[config.mk]
export PLATFORM = asap7
export DESIGN_NAME = ro_delay_monitor
export DESIGN_NICKNAME = d
export VERILOG_FILES = /design/src/rtl/ro_delay_monitor_pkg.sv /design/src/rtl/ro_edge_sync.sv /design/src/rtl/ro_delay_monitor.sv
export SDC_FILE = /design/constraint.sdc
export NUM_CORES = 1
export LEC_CHECK = 0
export BUFFER_PORTS_ARGS = -buffer_cell BUFx2_ASAP7_75t_R
export CAP_MARGIN = 20
export CORE_ASPECT_RATIO = 0.75
export CORE_MARGIN = 2
export CORE_UTILIZATION = 40
export CORNER = TC
export DETAILED_ROUTE_END_ITERATION = 6
export HOLD_SLACK_MARGIN = 6.0
export SETUP_SLACK_MARGIN = 5.0
export SLEW_MARGIN = 20
export SYNTH_ARGS = -nofsm -noshare
export SYNTH_HDL_FRONTEND = slang
export SYNTH_SLANG_ARGS = --single-unit
[constraint.sdc]
# times in ps, capacitances in fF
create_clock -name clk -period 358 [get_ports clk]
set_input_delay 53.7 -clock clk [delete_from_list [all_inputs] [get_ports clk]]
set_output_delay 53.7 -clock clk [all_outputs]
set_load 1 [all_outputs]
[src/rtl/ro_delay_monitor_pkg.sv]
// ro_delay_monitor_pkg
//   Shared definitions for the ring-oscillator delay monitor:
//   FSM state encoding (2 bits) and default widths.
package ro_delay_monitor_pkg;

  localparam int WIN_W_DEF = 16;  // gate-window length width (clk cycles)
  localparam int CNT_W_DEF = 20;  // edge counter / result width

  typedef enum logic [1:0] {
    ST_IDLE  = 2'd0,
    ST_ARM   = 2'd1,
    ST_COUNT = 2'd2,
    ST_DONE  = 2'd3
  } state_e;

endpackage : ro_delay_monitor_pkg

[src/rtl/ro_edge_sync.sv]
// ro_edge_sync
//   Brings the asynchronous ring-oscillator output into the clk domain through
//   a three-flop chain and emits a one-cycle pulse per rising edge.
// Ports
//   clk      in   system clock
//   rst_n    in   asynchronous active-low reset (clears the chain)
//   ro_in    in   ring-oscillator output, asynchronous to clk
//   edge_o   out  one-cycle pulse for each rising edge of ro_in
module ro_edge_sync (
  input  logic clk,
  input  logic rst_n,
  input  logic ro_in,
  output logic edge_o
);

  // sync_q[0] = s1 (metastability catcher), sync_q[1] = s2, sync_q[2] = s3
  logic [2:0] sync_q;
  logic [2:0] sync_d;

  always_comb begin
    sync_d = {sync_q[1:0], ro_in};
  end

  always_ff @(posedge clk or negedge rst_n) begin
    if (!rst_n) begin
      sync_q <= 3'b000;
    end else begin
      sync_q <= sync_d;
    end
  end

  // s2 high while s3 still low marks the first clk cycle after a rising edge
  assign edge_o = sync_q[1] & ~sync_q[2];

endmodule : ro_edge_sync

[src/rtl/ro_delay_monitor.sv]
// ro_delay_monitor
//   Counts rising edges of a free-running ring oscillator over a programmable
//   window of clk cycles. The resulting count tracks cell propagation delay.
// Ports
//   clk       in   system clock, all logic on rising edge
//   rst_n     in   asynchronous active-low reset
//   ro_in     in   ring-oscillator output (asynchronous, freq < clk/2)
//   start     in   measurement request, honoured only in IDLE
//   window    in   gate length in clk cycles, sampled with start
//   busy      out  high in ARM, COUNT and DONE
//   done      out  one-cycle pulse, count/overflow valid in that cycle
//   count     out  rising edges seen in the last window, held until next done
//   overflow  out  last result saturated at all-ones
module ro_delay_monitor
  import ro_delay_monitor_pkg::*;
#(
  parameter int WIN_W = WIN_W_DEF,
  parameter int CNT_W = CNT_W_DEF
) (
  input  logic             clk,
  input  logic             rst_n,
  input  logic             ro_in,
  input  logic             start,
  input  logic [WIN_W-1:0] window,
  output logic             busy,
  output logic             done,
  output logic [CNT_W-1:0] count,
  output logic             overflow
);

  state_e             state_q, state_d;
  logic [WIN_W-1:0]   remaining_q, remaining_d;
  logic [CNT_W-1:0]   acc_q, acc_d;
  logic               ovf_acc_q, ovf_acc_d;
  logic [CNT_W-1:0]   count_q, count_d;
  logic               overflow_q, overflow_d;

  logic               ro_edge;
  logic [CNT_W-1:0]   acc_step;
  logic               ovf_step;
  logic               last_count;

  ro_edge_sync u_edge_sync (
    .clk    (clk),
    .rst_n  (rst_n),
    .ro_in  (ro_in),
    .edge_o (ro_edge)
  );

  // ---------------------------------------------------------------- state reg
  always_ff @(posedge clk or negedge rst_n) begin
    if (!rst_n) begin
      state_q <= ST_IDLE;
    end else begin
      state_q <= state_d;
    end
  end

  // remaining is loaded with window >= 1 and leaves COUNT at 1, so it never wraps
  assign last_count = (remaining_q == WIN_W'(1));

  // --------------------------------------------------------------- next state
  always_comb begin
    state_d = state_q;
    unique case (state_q)
      ST_IDLE: begin
        if (start) begin
          state_d = (window != '0) ? ST_ARM : ST_DONE;
        end
      end
      ST_ARM:   state_d = ST_COUNT;
      ST_COUNT: if (last_count) state_d = ST_DONE;
      ST_DONE:  state_d = ST_IDLE;
      default:  state_d = ST_IDLE;
    endcase
  end

  // ------------------------------------------------------------------ outputs
  always_comb begin
    busy = (state_q != ST_IDLE);
    done = (state_q == ST_DONE);
  end

  assign count    = count_q;
  assign overflow = overflow_q;

  // ------------------------------------------------------------- accumulator
  // Saturating step: an edge arriving while already all-ones flags overflow
  // and leaves the accumulator pinned.
  always_comb begin
    acc_step = acc_q;
    ovf_step = ovf_acc_q;
    if (ro_edge) begin
      if (&acc_q) begin
        ovf_step = 1'b1;
      end else begin
        acc_step = acc_q + CNT_W'(1);
      end
    end
  end

  // Result registers load on the edge into DONE so that count/overflow are
  // already valid while done is high; the edge on the last COUNT cycle is
  // folded in through acc_step.
  always_comb begin
    remaining_d = remaining_q;
    acc_d       = acc_q;
    ovf_acc_d   = ovf_acc_q;
    count_d     = count_q;
    overflow_d  = overflow_q;
    unique case (state_q)
      ST_IDLE: begin
        if (start) begin
          remaining_d = window;
          acc_d       = '0;
          ovf_acc_d   = 1'b0;
          if (window == '0) begin
            count_d    = '0;
            overflow_d = 1'b0;
          end
        end
      end
      ST_ARM: begin
        // edge pulse here may belong to the time before start; drop it
      end
      ST_COUNT: begin
        acc_d       = acc_step;
        ovf_acc_d   = ovf_step;
        remaining_d = remaining_q - WIN_W'(1);
        if (last_count) begin
          count_d    = acc_step;
          overflow_d = ovf_step;
        end
      end
      ST_DONE: begin
      end
      default: begin
      end
    endcase
  end

  always_ff @(posedge clk or negedge rst_n) begin
    if (!rst_n) begin
      remaining_q <= '0;
      acc_q       <= '0;
      ovf_acc_q   <= 1'b0;
      count_q     <= '0;
      overflow_q  <= 1'b0;
    end else begin
      remaining_q <= remaining_d;
      acc_q       <= acc_d;
      ovf_acc_q   <= ovf_acc_d;
      count_q     <= count_d;
      overflow_q  <= overflow_d;
    end
  end

endmodule : ro_delay_monitor

==> results.json, run 1 <==
{
  "numPortBuffers": 42,
  "grt_pass1_wl_um": 2090,
  "worst_slew_pin_slew_ps": 155,
  "drt-initial-drc-count": 160,
  "htreeDepth": 3,
  "fillCellCount": 755,
  "yosysTopAreaCell": "DFFASRHQNx1",
  "synth_top_cells_by_count": "63 x DFFASRHQNx1, 51 x INVx1, 43 x AO21x1",
  "register_area_um2": 23.9,
  "fin_tns_setup_ps": 0,
  "grt_pass1_vias": 3960,
  "finalSetupViolCount": 0,
  "gp_congestion": 0.580,
  "fin_crit_sh": 0.928,
  "utilization": 0.489,
  "routed_wl_um": 1320,
  "crit_path_end_kind": "flip-flop",
  "dp_hpwl_um": 982,
  "clk_path_buf_depth": 2,
  "area_delta_synth_final_pct": 18.4,
  "ys_warn_count": 1,
  "wl_m4_um": 141,
  "clock.fmax_mhz": 3010,
  "ff2ff_path_depth": 6,
  "synth-seq-area-share": 0.427,
  "syn_area_um2": 55.9,
  "track_usage": 0.0659,
  "io_pins": 43,
  "peakVddDrop_mv": 2.19,
  "viasPerCell": 7.36,
  "routed-via-count": 4423,
  "cts.sinks": 63,
  "synth_top_flop_cell": "DFFASRHQNx1",
  "power_density_mw_per_mm2": 6660,
  "insertion_delay_ps": 62,
  "r2r_slack_ps": 26,
  "core_area_um2": 135,
  "wl_m3_um": 599,
  "antenna_left": 0,
  "worstPathMaxFanout": 10,
  "r2r-start": "acc_q[11]$_DFFE_PN0P_",
  "rsz0062_at_grt": "no",
  "startpoint_type": "flip-flop",
  "die_w_um": 17.7,
  "start_util": 0.413,
  "grt_max_degree": 35,
  "finClkSkew_ps": 3.73,
  "synth_top_area_share": 0.427,
  "hold_path.class": "in2async",
  "finalMaxSlewViolations": 0,
  "clk_pin_slew_worst_paths_ps": 20,
  "syn_area_per_cell_um2": 0.139,
  "ys_types": 31,
  "layout.nets": 543,
  "die_y_um": 14.2,
  "ys_seq_elements": 63,
  "die_area_um2": 251,
  "async_flop_share": 1.00,
  "multi_input_area_um2": 28.0,
  "root_buffer": "BUFx4",
  "synth_most_common_cell": "DFFASRHQNx1",
  "cp.required_ps": 415,
  "p_leak_nw": 57.1,
  "drcViolationCount": 0,
  "grt_overflow": 0,
  "critPathKind": "reg2reg",
  "period_minus_slack_ps": 332,
  "drive_gt1_frac": 0.258,
  "maxCapViolCount": 0,
  "slew_headroom": 0.515,
  "netlist_top_cells_area": "DFFASRHQNx1 43%, AO21x1 6.7%, OAI21x1 5.8%, AOI21x1 4.4%, OA21x2 4.2%",
  "cts_buffers": 9,
  "num_rows": 37,
  "cts_tree": "built",
  "arrival_ps": 389,
  "drt_first_pass_iters": 3,
  "wirelength_m2_um": 523,
  "status": "completed",
  "antenna_cells": 0,
  "synth_cells": 403,
  "wl_per_cell_um": 2.19,
  "r2r_end": "count[14]$_DFFE_PN0P_",
  "hold_viol": 0
}
==> sequential cells by signal (all words and copies together) (netlist names) <==
register	count
u_edge_sync.sync_q	3
count	20
overflow	1
remaining_q	16
state_q	2
ovf_acc_q	1
acc_q	20
==> stage by stage <==
stage	instance area, µm²	total power, mW	setup WS, ps	hold WS [ps]	cells
3_5_place_dp	64.4	0.291	30.2	52.2	584
5_1_grt	66.2	0.458	14.9	11.8	601
3_3_place_gp	64.4	0.290	33.3	51.0	584
2_1_floorplan	58.6	0.262	31.6	32.5	465
4_1_cts	66.2	0.444	27.7	14.6	601
6_report	66.2	0.441	25.8	14.6	601
==> area by class of cell <==
| cell class | instances | share of cell area |
|---|---|---|
| repair buffers | 69 | 0.0832 |
| flip-flops and latches | 63 | 0.361 |
| well taps | 74 | 0.0326 |
| tie cells | 63 | 0.0416 |
| inverters | 51 | 0.0337 |
| clock inverters | 2 | 0.00242 |
| multi-input cells | 266 | 0.423 |
| clock buffers | 13 | 0.0233 |
==> worst max-delay path: stages (launching register included) <==
cell	delay, ps
DFFASRHQNx1	78
OR4x1	58
OR5x1	56
BUFx3	32
OR3x1	35
AO221x1	31
OA211x2	35
==> where the power goes <==
part | internal (mW) | switching (mW)
Clock | 0.0803 | 0.0732
Sequential | 0.173 | 0.00929
Combinational | 0.0487 | 0.0562
==> placed cells by master (no fill, tap or decap), drive strengths merged, types with 12 or more instances in the layout <==
master and instances:
BUF 82, DFFASRHQN 63, TIEHI 63, INV 53, AO21 43, OAI21 28, AND3 24, OA21 23
AOI21 21, OR3 18, OR4 13, AND2 12, OR5 12
==> how the worst max path moves through the flow <==
stage / startpoint / end / cells past startpoint
2_1_floorplan: acc_q[1]$_DFFE_PN0P_ / count[19]$_DFFE_PN0P_ / 7
3_3_place_gp: acc_q[7]$_DFFE_PN0P_ / count[11]$_DFFE_PN0P_ / 6
3_5_place_dp: acc_q[7]$_DFFE_PN0P_ / count[11]$_DFFE_PN0P_ / 6
4_1_cts: acc_q[11]$_DFFE_PN0P_ / count[14]$_DFFE_PN0P_ / 6
5_1_grt: acc_q[11]$_DFFE_PN0P_ / count[14]$_DFFE_PN0P_ / 6
6_report: acc_q[11]$_DFFE_PN0P_ / count[14]$_DFFE_PN0P_ / 6
==> routing by layer <==
metal  GRT usage  up-vias  part of all wire
M2         0.160     2450              0.40
M6             0        0                 0
M1             -     1625                 -
M7             0        -                 0
M3         0.120      296              0.46
M4        0.0220       52              0.11
M5        0.0213        0             0.039
==> timing repair <==
action                    4_1_cts  5_1_grt
hold endpoints to repair        1        0
resized for setup               0        0
hold buffers                    2        0
setup buffers                   0        0
==> cell families after synthesis <==
logic type / synth area share
AOI/OAI and AO/OA: 0.276
xor gates and xnor gates: 0.0258
and+or+nand+nor: 0.198
DFF: 0.427
buffers and inverters: 0.0717
other: 0.000782
(Power assumes the default switching activity.)
==> run 2: changes to the inputs <==
- CELL_PAD_IN_SITES_DETAIL_PLACEMENT: unset -> 1
- CELL_PAD_IN_SITES_GLOBAL_PLACEMENT: unset -> 2
- PLACE_DENSITY_LB_ADDON: unset -> 0.1
- SETUP_SLACK_MARGIN: 5.0 -> 50.0
- SKIP_LAST_GASP: unset -> 1
==> run 2 against run 1 <==
Sequential power about the same; final area grew 2.5%; count of clock-buffer cells in the layout up 1; first-iteration DRC count fell by 5.0%; via count up 3.8%; die area did not move; sequential share of layout area fell by 0.88 points; setup slack improved by 21 ps; combinational power is 7% higher; global-route usage increased by 0.52 points; fmax grew 6.7%.
==> results.json, run 2 (same netlist as run 1, synthesis figures left out) <==
{
  "path_cells": "OR5x1 > OR5x2 > BUFx6f > OAI21x1 > AND3x1 > OA21x2",
  "root_buffer": "BUFx4",
  "crit_path_end_kind": "flip-flop",
  "drcViolationCount": 0,
  "r2r_end": "count[16]$_DFFE_PN0P_",
  "hold_path.class": "in2async",
  "io_pins": 43,
  "r2r-start": "acc_q[7]$_DFFE_PN0P_",
  "die_w_um": 17.7,
  "grt_max_degree": 64,
  "most-common-layout-cells": "63 x DFFASRHQNx1, 63 x TIEHIx1, 50 x INVx1",
  "period_minus_slack_ps": 311,
  "area_delta_synth_final_pct": 21.4,
  "finClkSkew_ps": 4.06,
  "dp_hpwl_um": 1070,
  "dpl_cell_area_um2": 64.2,
  "die_y_um": 14.2,
  "startpoint_type": "flip-flop",
  "antenna_cells": 0,
  "worstPathMaxFanout": 7,
  "finalSetupViolCount": 0,
  "cts_buffers": 9,
  "numPortBuffers": 42,
  "insertion_delay_ps": 63,
  "track_usage": 0.0711,
  "finalMaxSlewViolations": 0,
  "cp.required_ps": 404,
  "critPathKind": "reg2reg",
  "die_area_um2": 251,
  "grt_pass1_vias": 3984,
  "fin_tns_setup_ps": 0,
  "drive_gt1_frac": 0.290,
  "maxCapViolCount": 0,
  "grt_pass1_wl_um": 2230,
  "power.share.switching": 0.316,
  "clock.fmax_mhz": 3210,
  "core_area_um2": 135,
  "routed_wl_um": 1460,
  "crit_buf_inv": 1,
  "peakVddDrop_mv": 2.79,
  "r2r_slack_ps": 47,
  "wl_per_cell_um": 2.37,
  "layout.nets": 556,
  "pwr-share-clk": 0.349,
  "hold_viol": 0,
  "antenna_left": 0,
  "clk_pin_slew_worst_paths_ps": 22,
  "viasPerCell": 7.46,
  "htreeDepth": 3,
  "arrival_ps": 357,
  "start_util": 0.413,
  "slew_headroom": 0.571,
  "drt_first_pass_iters": 3,
  "worst_slew_pin_slew_ps": 137,
  "cp_top_family": "simple AND/OR/NAND/NOR gates",
  "crit_slowest_cell": "OR5x2",
  "fin_crit_sh": 0.870,
  "routed-via-count": 4590,
  "grt_overflow": 0,
  "switching_power_uw": 143,
  "gp_congestion": 0.583,
  "p_leak_nw": 60.8,
  "status": "completed",
  "rsz0062_at_grt": "yes",
  "ff2ff_path_depth": 6,
  "cts_tree": "built",
  "num_rows": 37,
  "crit_path_max_incr_delay_ps": 72,
  "power_density_mw_per_mm2": 6680,
  "cts.sinks": 63,
  "p_seq_frac": 0.405,
  "clk_path_buf_depth": 2,
  "fillCellCount": 956,
  "combinationalPowerShare": 0.246,
  "power.internal_uw": 310,
  "design_area_um2": 67.9,
  "drt-initial-drc-count": 152
}
-- run 2: cell count changes in the layout (fill, tap and decap cells not counted), sizes merged --
cell	delta
BUF	+14
-- run 2: stage by stage --
step | instances | hold slack (ps) | utilization | power, mW | worst slack, ps
floorplan | 465 | 32.5 | - | 0.262 | 42.9
global placement | 581 | 48.8 | 0.474 | 0.288 | 23.1
detailed placement | 581 | 48.8 | 0.474 | 0.289 | 17.2
CTS | 605 | 13.7 | 0.494 | 0.447 | 44.2
global route | 615 | 8.18 | 0.501 | 0.469 | 38.3
finish | 615 | 8.65 | 0.501 | 0.453 | 46.6
-- run 2: what timing repair did --
action / in CTS / in global routing
gates cloned: 0 / 0
setup buffers: 6 / 10
resized for setup: 6 / 4
setup endpoints to repair: 30 / 21
endpoints found under the hold margin: 1 / 0
pin swaps: 5 / 7
hold buffers: 2 / 0
-- run 2: worst max path at each step --
stage                          from                    end  slack (ps)  depth (start not counted)
6_report       acc_q[7]$_DFFE_PN0P_  count[16]$_DFFE_PN0P_          47                          6
2_1_floorplan  acc_q[8]$_DFFE_PN0P_  count[19]$_DFFE_PN0P_          43                          6
5_1_grt        acc_q[7]$_DFFE_PN0P_  count[16]$_DFFE_PN0P_          38                          6
3_5_place_dp   acc_q[7]$_DFFE_PN0P_  count[19]$_DFFE_PN0P_          17                          5
4_1_cts        acc_q[1]$_DFFE_PN0P_  count[16]$_DFFE_PN0P_          44                          6
3_3_place_gp   acc_q[7]$_DFFE_PN0P_  count[19]$_DFFE_PN0P_          23                          5
-- run 2: power groups by stage --
stage	clock (mW)	sequential [mW]	combinational (mW)
2_1_floorplan	0	0.193	0.0691
3_3_place_gp	0	0.189	0.0997
3_5_place_dp	0	0.189	0.0999
4_1_cts	0.161	0.184	0.101
5_1_grt	0.168	0.184	0.117
6_report	0.158	0.184	0.112
-- run 2: final cells by class --
class / instances / area [µm²] / area share
clock buffers: 14 / 1.62 / 0.0238
clock inverters: 2 / 0.146 / 0.00215
inverters: 51 / 2.25 / 0.0331
multi-input cells: 266 / 28.2 / 0.416
flip-flops and latches: 63 / 23.9 / 0.352
well taps: 74 / 2.16 / 0.0318
tie cells: 63 / 2.76 / 0.0406
repair buffers: 82 / 6.82 / 0.101
-- run 2: routing by layer --
layer	share of wire	wire, µm	track usage	vias up
M1	-	-	-	1652
M2	0.43	631	0.179	2646
M3	0.45	662	0.127	245
M4	0.078	114	0.0220	47
M5	0.033	48	0.0208	0
M6	0	0	0	0
M7	0	0	0	-
==> run 3: changes to the inputs <==
- ABC_AREA: unset -> 1
==> run 3 against run 2 <==
First-iteration DRC count down 37%; fmax increased by 2.7%; non-clock buffer count fell by 8; hold slack better by 4.9 ps; cell count grew 4.6%; synthesized area grew 5.1%; final area is 3.7% higher; sequential share of layout area shrank 1.3 points; combinational power grew to 3.9 times the previous value; routed wire length shrank 14%; clock skew is 0.11 ps higher; setup slack gained 8.2 ps; largest cell class unchanged; highest routed layer unchanged.
==> results.json, run 3 <==
{
  "status": "completed",
  "antenna_cells": 0,
  "peakVddDrop_mv": 3.53,
  "clock.fmax_mhz": 3300,
  "finalPower_uw": 856,
  "finClkSkew_ps": 4.17,
  "ys_types": 33,
  "yosysTopAreaCell": "DFFASRHQNx1",
  "dp_worst_setup_slack_ps": 23.8,
  "p_leak_nw": 50.4,
  "fin_tns_setup_ps": 0,
  "placed_cells": 607,
  "track_usage": 0.0603,
  "antenna_left": 0,
  "power_density_mw_per_mm2": 12200,
  "cts.sinks": 63,
  "synth_top_area_share": 0.406,
  "syn_area_um2": 58.8,
  "synth_cells": 434,
  "fin_ws_ps": 54.8,
  "core_area_um2": 143,
  "io_pins": 43,
  "maxCapViolCount": 0,
  "grt_pass1_vias": 3879,
  "dp_hpwl_um": 941,
  "routed-via-count": 4079,
  "worst_slew_pin_slew_ps": 152,
  "synth_most_common_cell": "OAI21x1",
  "final_cells": 643,
  "area_delta_synth_final_pct": 19.8,
  "combinationalPowerShare": 0.515,
  "cts_buffers": 9,
  "layout.nets": 582,
  "most-common-layout-cells": "64 x OAI21x1, 63 x DFFASRHQNx1, 63 x TIEHIx1",
  "grt_max_degree": 42,
  "grt_overflow": 0,
  "htreeDepth": 3,
  "cp.required_ps": 400,
  "gp_congestion": 0.544,
  "viasPerCell": 6.34,
  "syn_area_per_cell_um2": 0.135,
  "ys_seq_elements": 63,
  "power.share.switching": 0.458,
  "worstPathMaxFanout": 41,
  "root_buffer": "BUFx4",
  "ys_warn_count": 1,
  "clk_pin_slew_worst_paths_ps": 22,
  "crit_path_end_kind": "flip-flop",
  "critPathKind": "reg2reg",
  "num_rows": 38,
  "numPortBuffers": 42,
  "synth-seq-area-share": 0.406,
  "hold_path.class": "in2async",
  "arrival_ps": 345,
  "pwr-share-clk": 0.198,
  "routed_wl_um": 1250,
  "drt_first_pass_iters": 2,
  "drt-initial-drc-count": 96,
  "netlist_top_cells_area": "DFFASRHQNx1 41%, OAI21x1 13%, NAND2x1 9.4%, NOR2x1 6.0%, INVx1 4.4%",
  "p_seq_frac": 0.287,
  "layout_commonest_cell": "OAI21x1",
  "grt_pass1_wl_um": 2010,
  "startpoint_type": "flip-flop",
  "insertion_delay_ps": 63,
  "cts_tree": "built",
  "wl_per_cell_um": 1.95,
  "clk_path_buf_depth": 2,
  "switching_power_uw": 392,
  "die_area_um2": 261,
  "slew_headroom": 0.524,
  "drcViolationCount": 0,
  "rsz0062_at_grt": "no",
  "async_flop_share": 1.00,
  "synth_top_cells_by_count": "64 x OAI21x1, 63 x DFFASRHQNx1, 63 x NAND2x1",
  "finalMaxSlewViolations": 0,
  "drive_gt1_frac": 0.238,
  "finalSetupViolCount": 0,
  "fin_crit_sh": 0.847,
  "design_area_um2": 70.4,
  "hold_viol": 0,
  "dpl_cell_area_um2": 66.1,
  "start_util": 0.411,
  "die_y_um": 14.5,
  "die_w_um": 18.0,
  "synth_top_flop_cell": "DFFASRHQNx1",
  "period_minus_slack_ps": 303,
  "power.internal_uw": 464
}
run 3: changes by cell type in the layout (fill, tap and decap cells not counted), sizes merged, moves of 14 or more:
cell	delta
OR3	-14
NAND2	+59
OAI21	+36
AO21	-15
INV	+14
AND3	-18
NOR2	+30
OA21	-18
run 3: kinds of logic (layout without fill, tap and decap cells):
family | count (synthesis) | count (layout) | synth area share
buffers and inverters | 83 | 154 | 0.0801
flip-flops | 63 | 63 | 0.406
AO/OA/AOI/OAI | 129 | 129 | 0.246
XOR/XNOR | 7 | 7 | 0.0191
AND/OR/NAND/NOR | 151 | 151 | 0.247
other | 1 | 63 | 0.000744
run 3: power groups by stage:
| stage | logic (mW) | clock network [mW] | registers (mW) |
|---|---|---|---|
| 3_5_place_dp | 0.397 | 0 | 0.257 |
| 2_1_floorplan | 0.366 | 0 | 0.247 |
| 6_report | 0.441 | 0.170 | 0.245 |
| 4_1_cts | 0.416 | 0.174 | 0.249 |
| 3_3_place_gp | 0.395 | 0 | 0.256 |
| 5_1_grt | 0.465 | 0.181 | 0.248 |
run 3: worst paths after layout:
| path | cells after the start | end | slack (ps) | from |
|---|---|---|---|---|
| worst min-delay path | 1 | count[10]$_DFFE_PN0P_ | 14 | rst_n |
| worst max register to register | 8 | count[14]$_DFFE_PN0P_ | 55 | state_q[1]$_DFFE_PN0P_ |
| worst max-delay path | 8 | count[14]$_DFFE_PN0P_ | 55 | state_q[1]$_DFFE_PN0P_ |
| max in group asynchronous | 2 | remaining_q[14]$_DFFE_PN0P_ | 247 | rst_n |
| worst min register to register | 1 | u_edge_sync.sync_q[1]$_DFF_PN0_ | 45 | u_edge_sync.sync_q[0]$_DFF_PN0_ |
| min in group clk | 3 | remaining_q[5]$_DFFE_PN0P_ | 14 | window[5] |
run 3: worst max-delay path, cell delays in order, from the launching register on:
cell,delay [ps]
DFFASRHQNx1,76
BUFx3,29
BUFx3,22
NAND2x1,11
AO21x1,36
NAND2x2,23
BUFx12f,27
NAND2x1,21
OAI21x1,11
run 3: timing repair:
action / in CTS / in global routing
gates resized for setup: 6 / 8
pin swaps: 1 / 1
hold buffers: 2 / 0
setup buffers: 4 / 14
cloned: 0 / 0
hold endpoints to repair: 1 / 0
endpoints found under the setup margin: 44 / 35
run 3: layout make-up:
type	count	area, µm²
Tap cell	76	2.22
Clock inverter	3	0.262
Multi-Input combinational cell	287	30.6
Tie cell	63	2.76
Clock buffer	13	1.68
Inverter	64	2.96
Sequential cell	63	23.9
Timing Repair Buffer	74	6.09
Fill cell	980	72.5
run 3: per-layer routing:
metal | part of all wire | wire, µm | global-route usage | up-vias
M1 | - | - | - | 1591
M2 | 0.48 | 598 | 0.156 | 2324
M3 | 0.41 | 519 | 0.0993 | 129
M4 | 0.066 | 83 | 0.0223 | 35
M5 | 0.040 | 50 | 0.0203 | 0
M6 | 0 | 0 | 0 | 0
M7 | 0 | 0 | 0 | -
run 3: metrics by stage:
stage           util  hold slack [ps]
2_1_floorplan      -             32.5
3_3_place_gp   0.463             47.1
3_5_place_dp   0.463             47.3
4_1_cts        0.481             10.8
5_1_grt        0.493             8.96
6_report       0.493             13.6
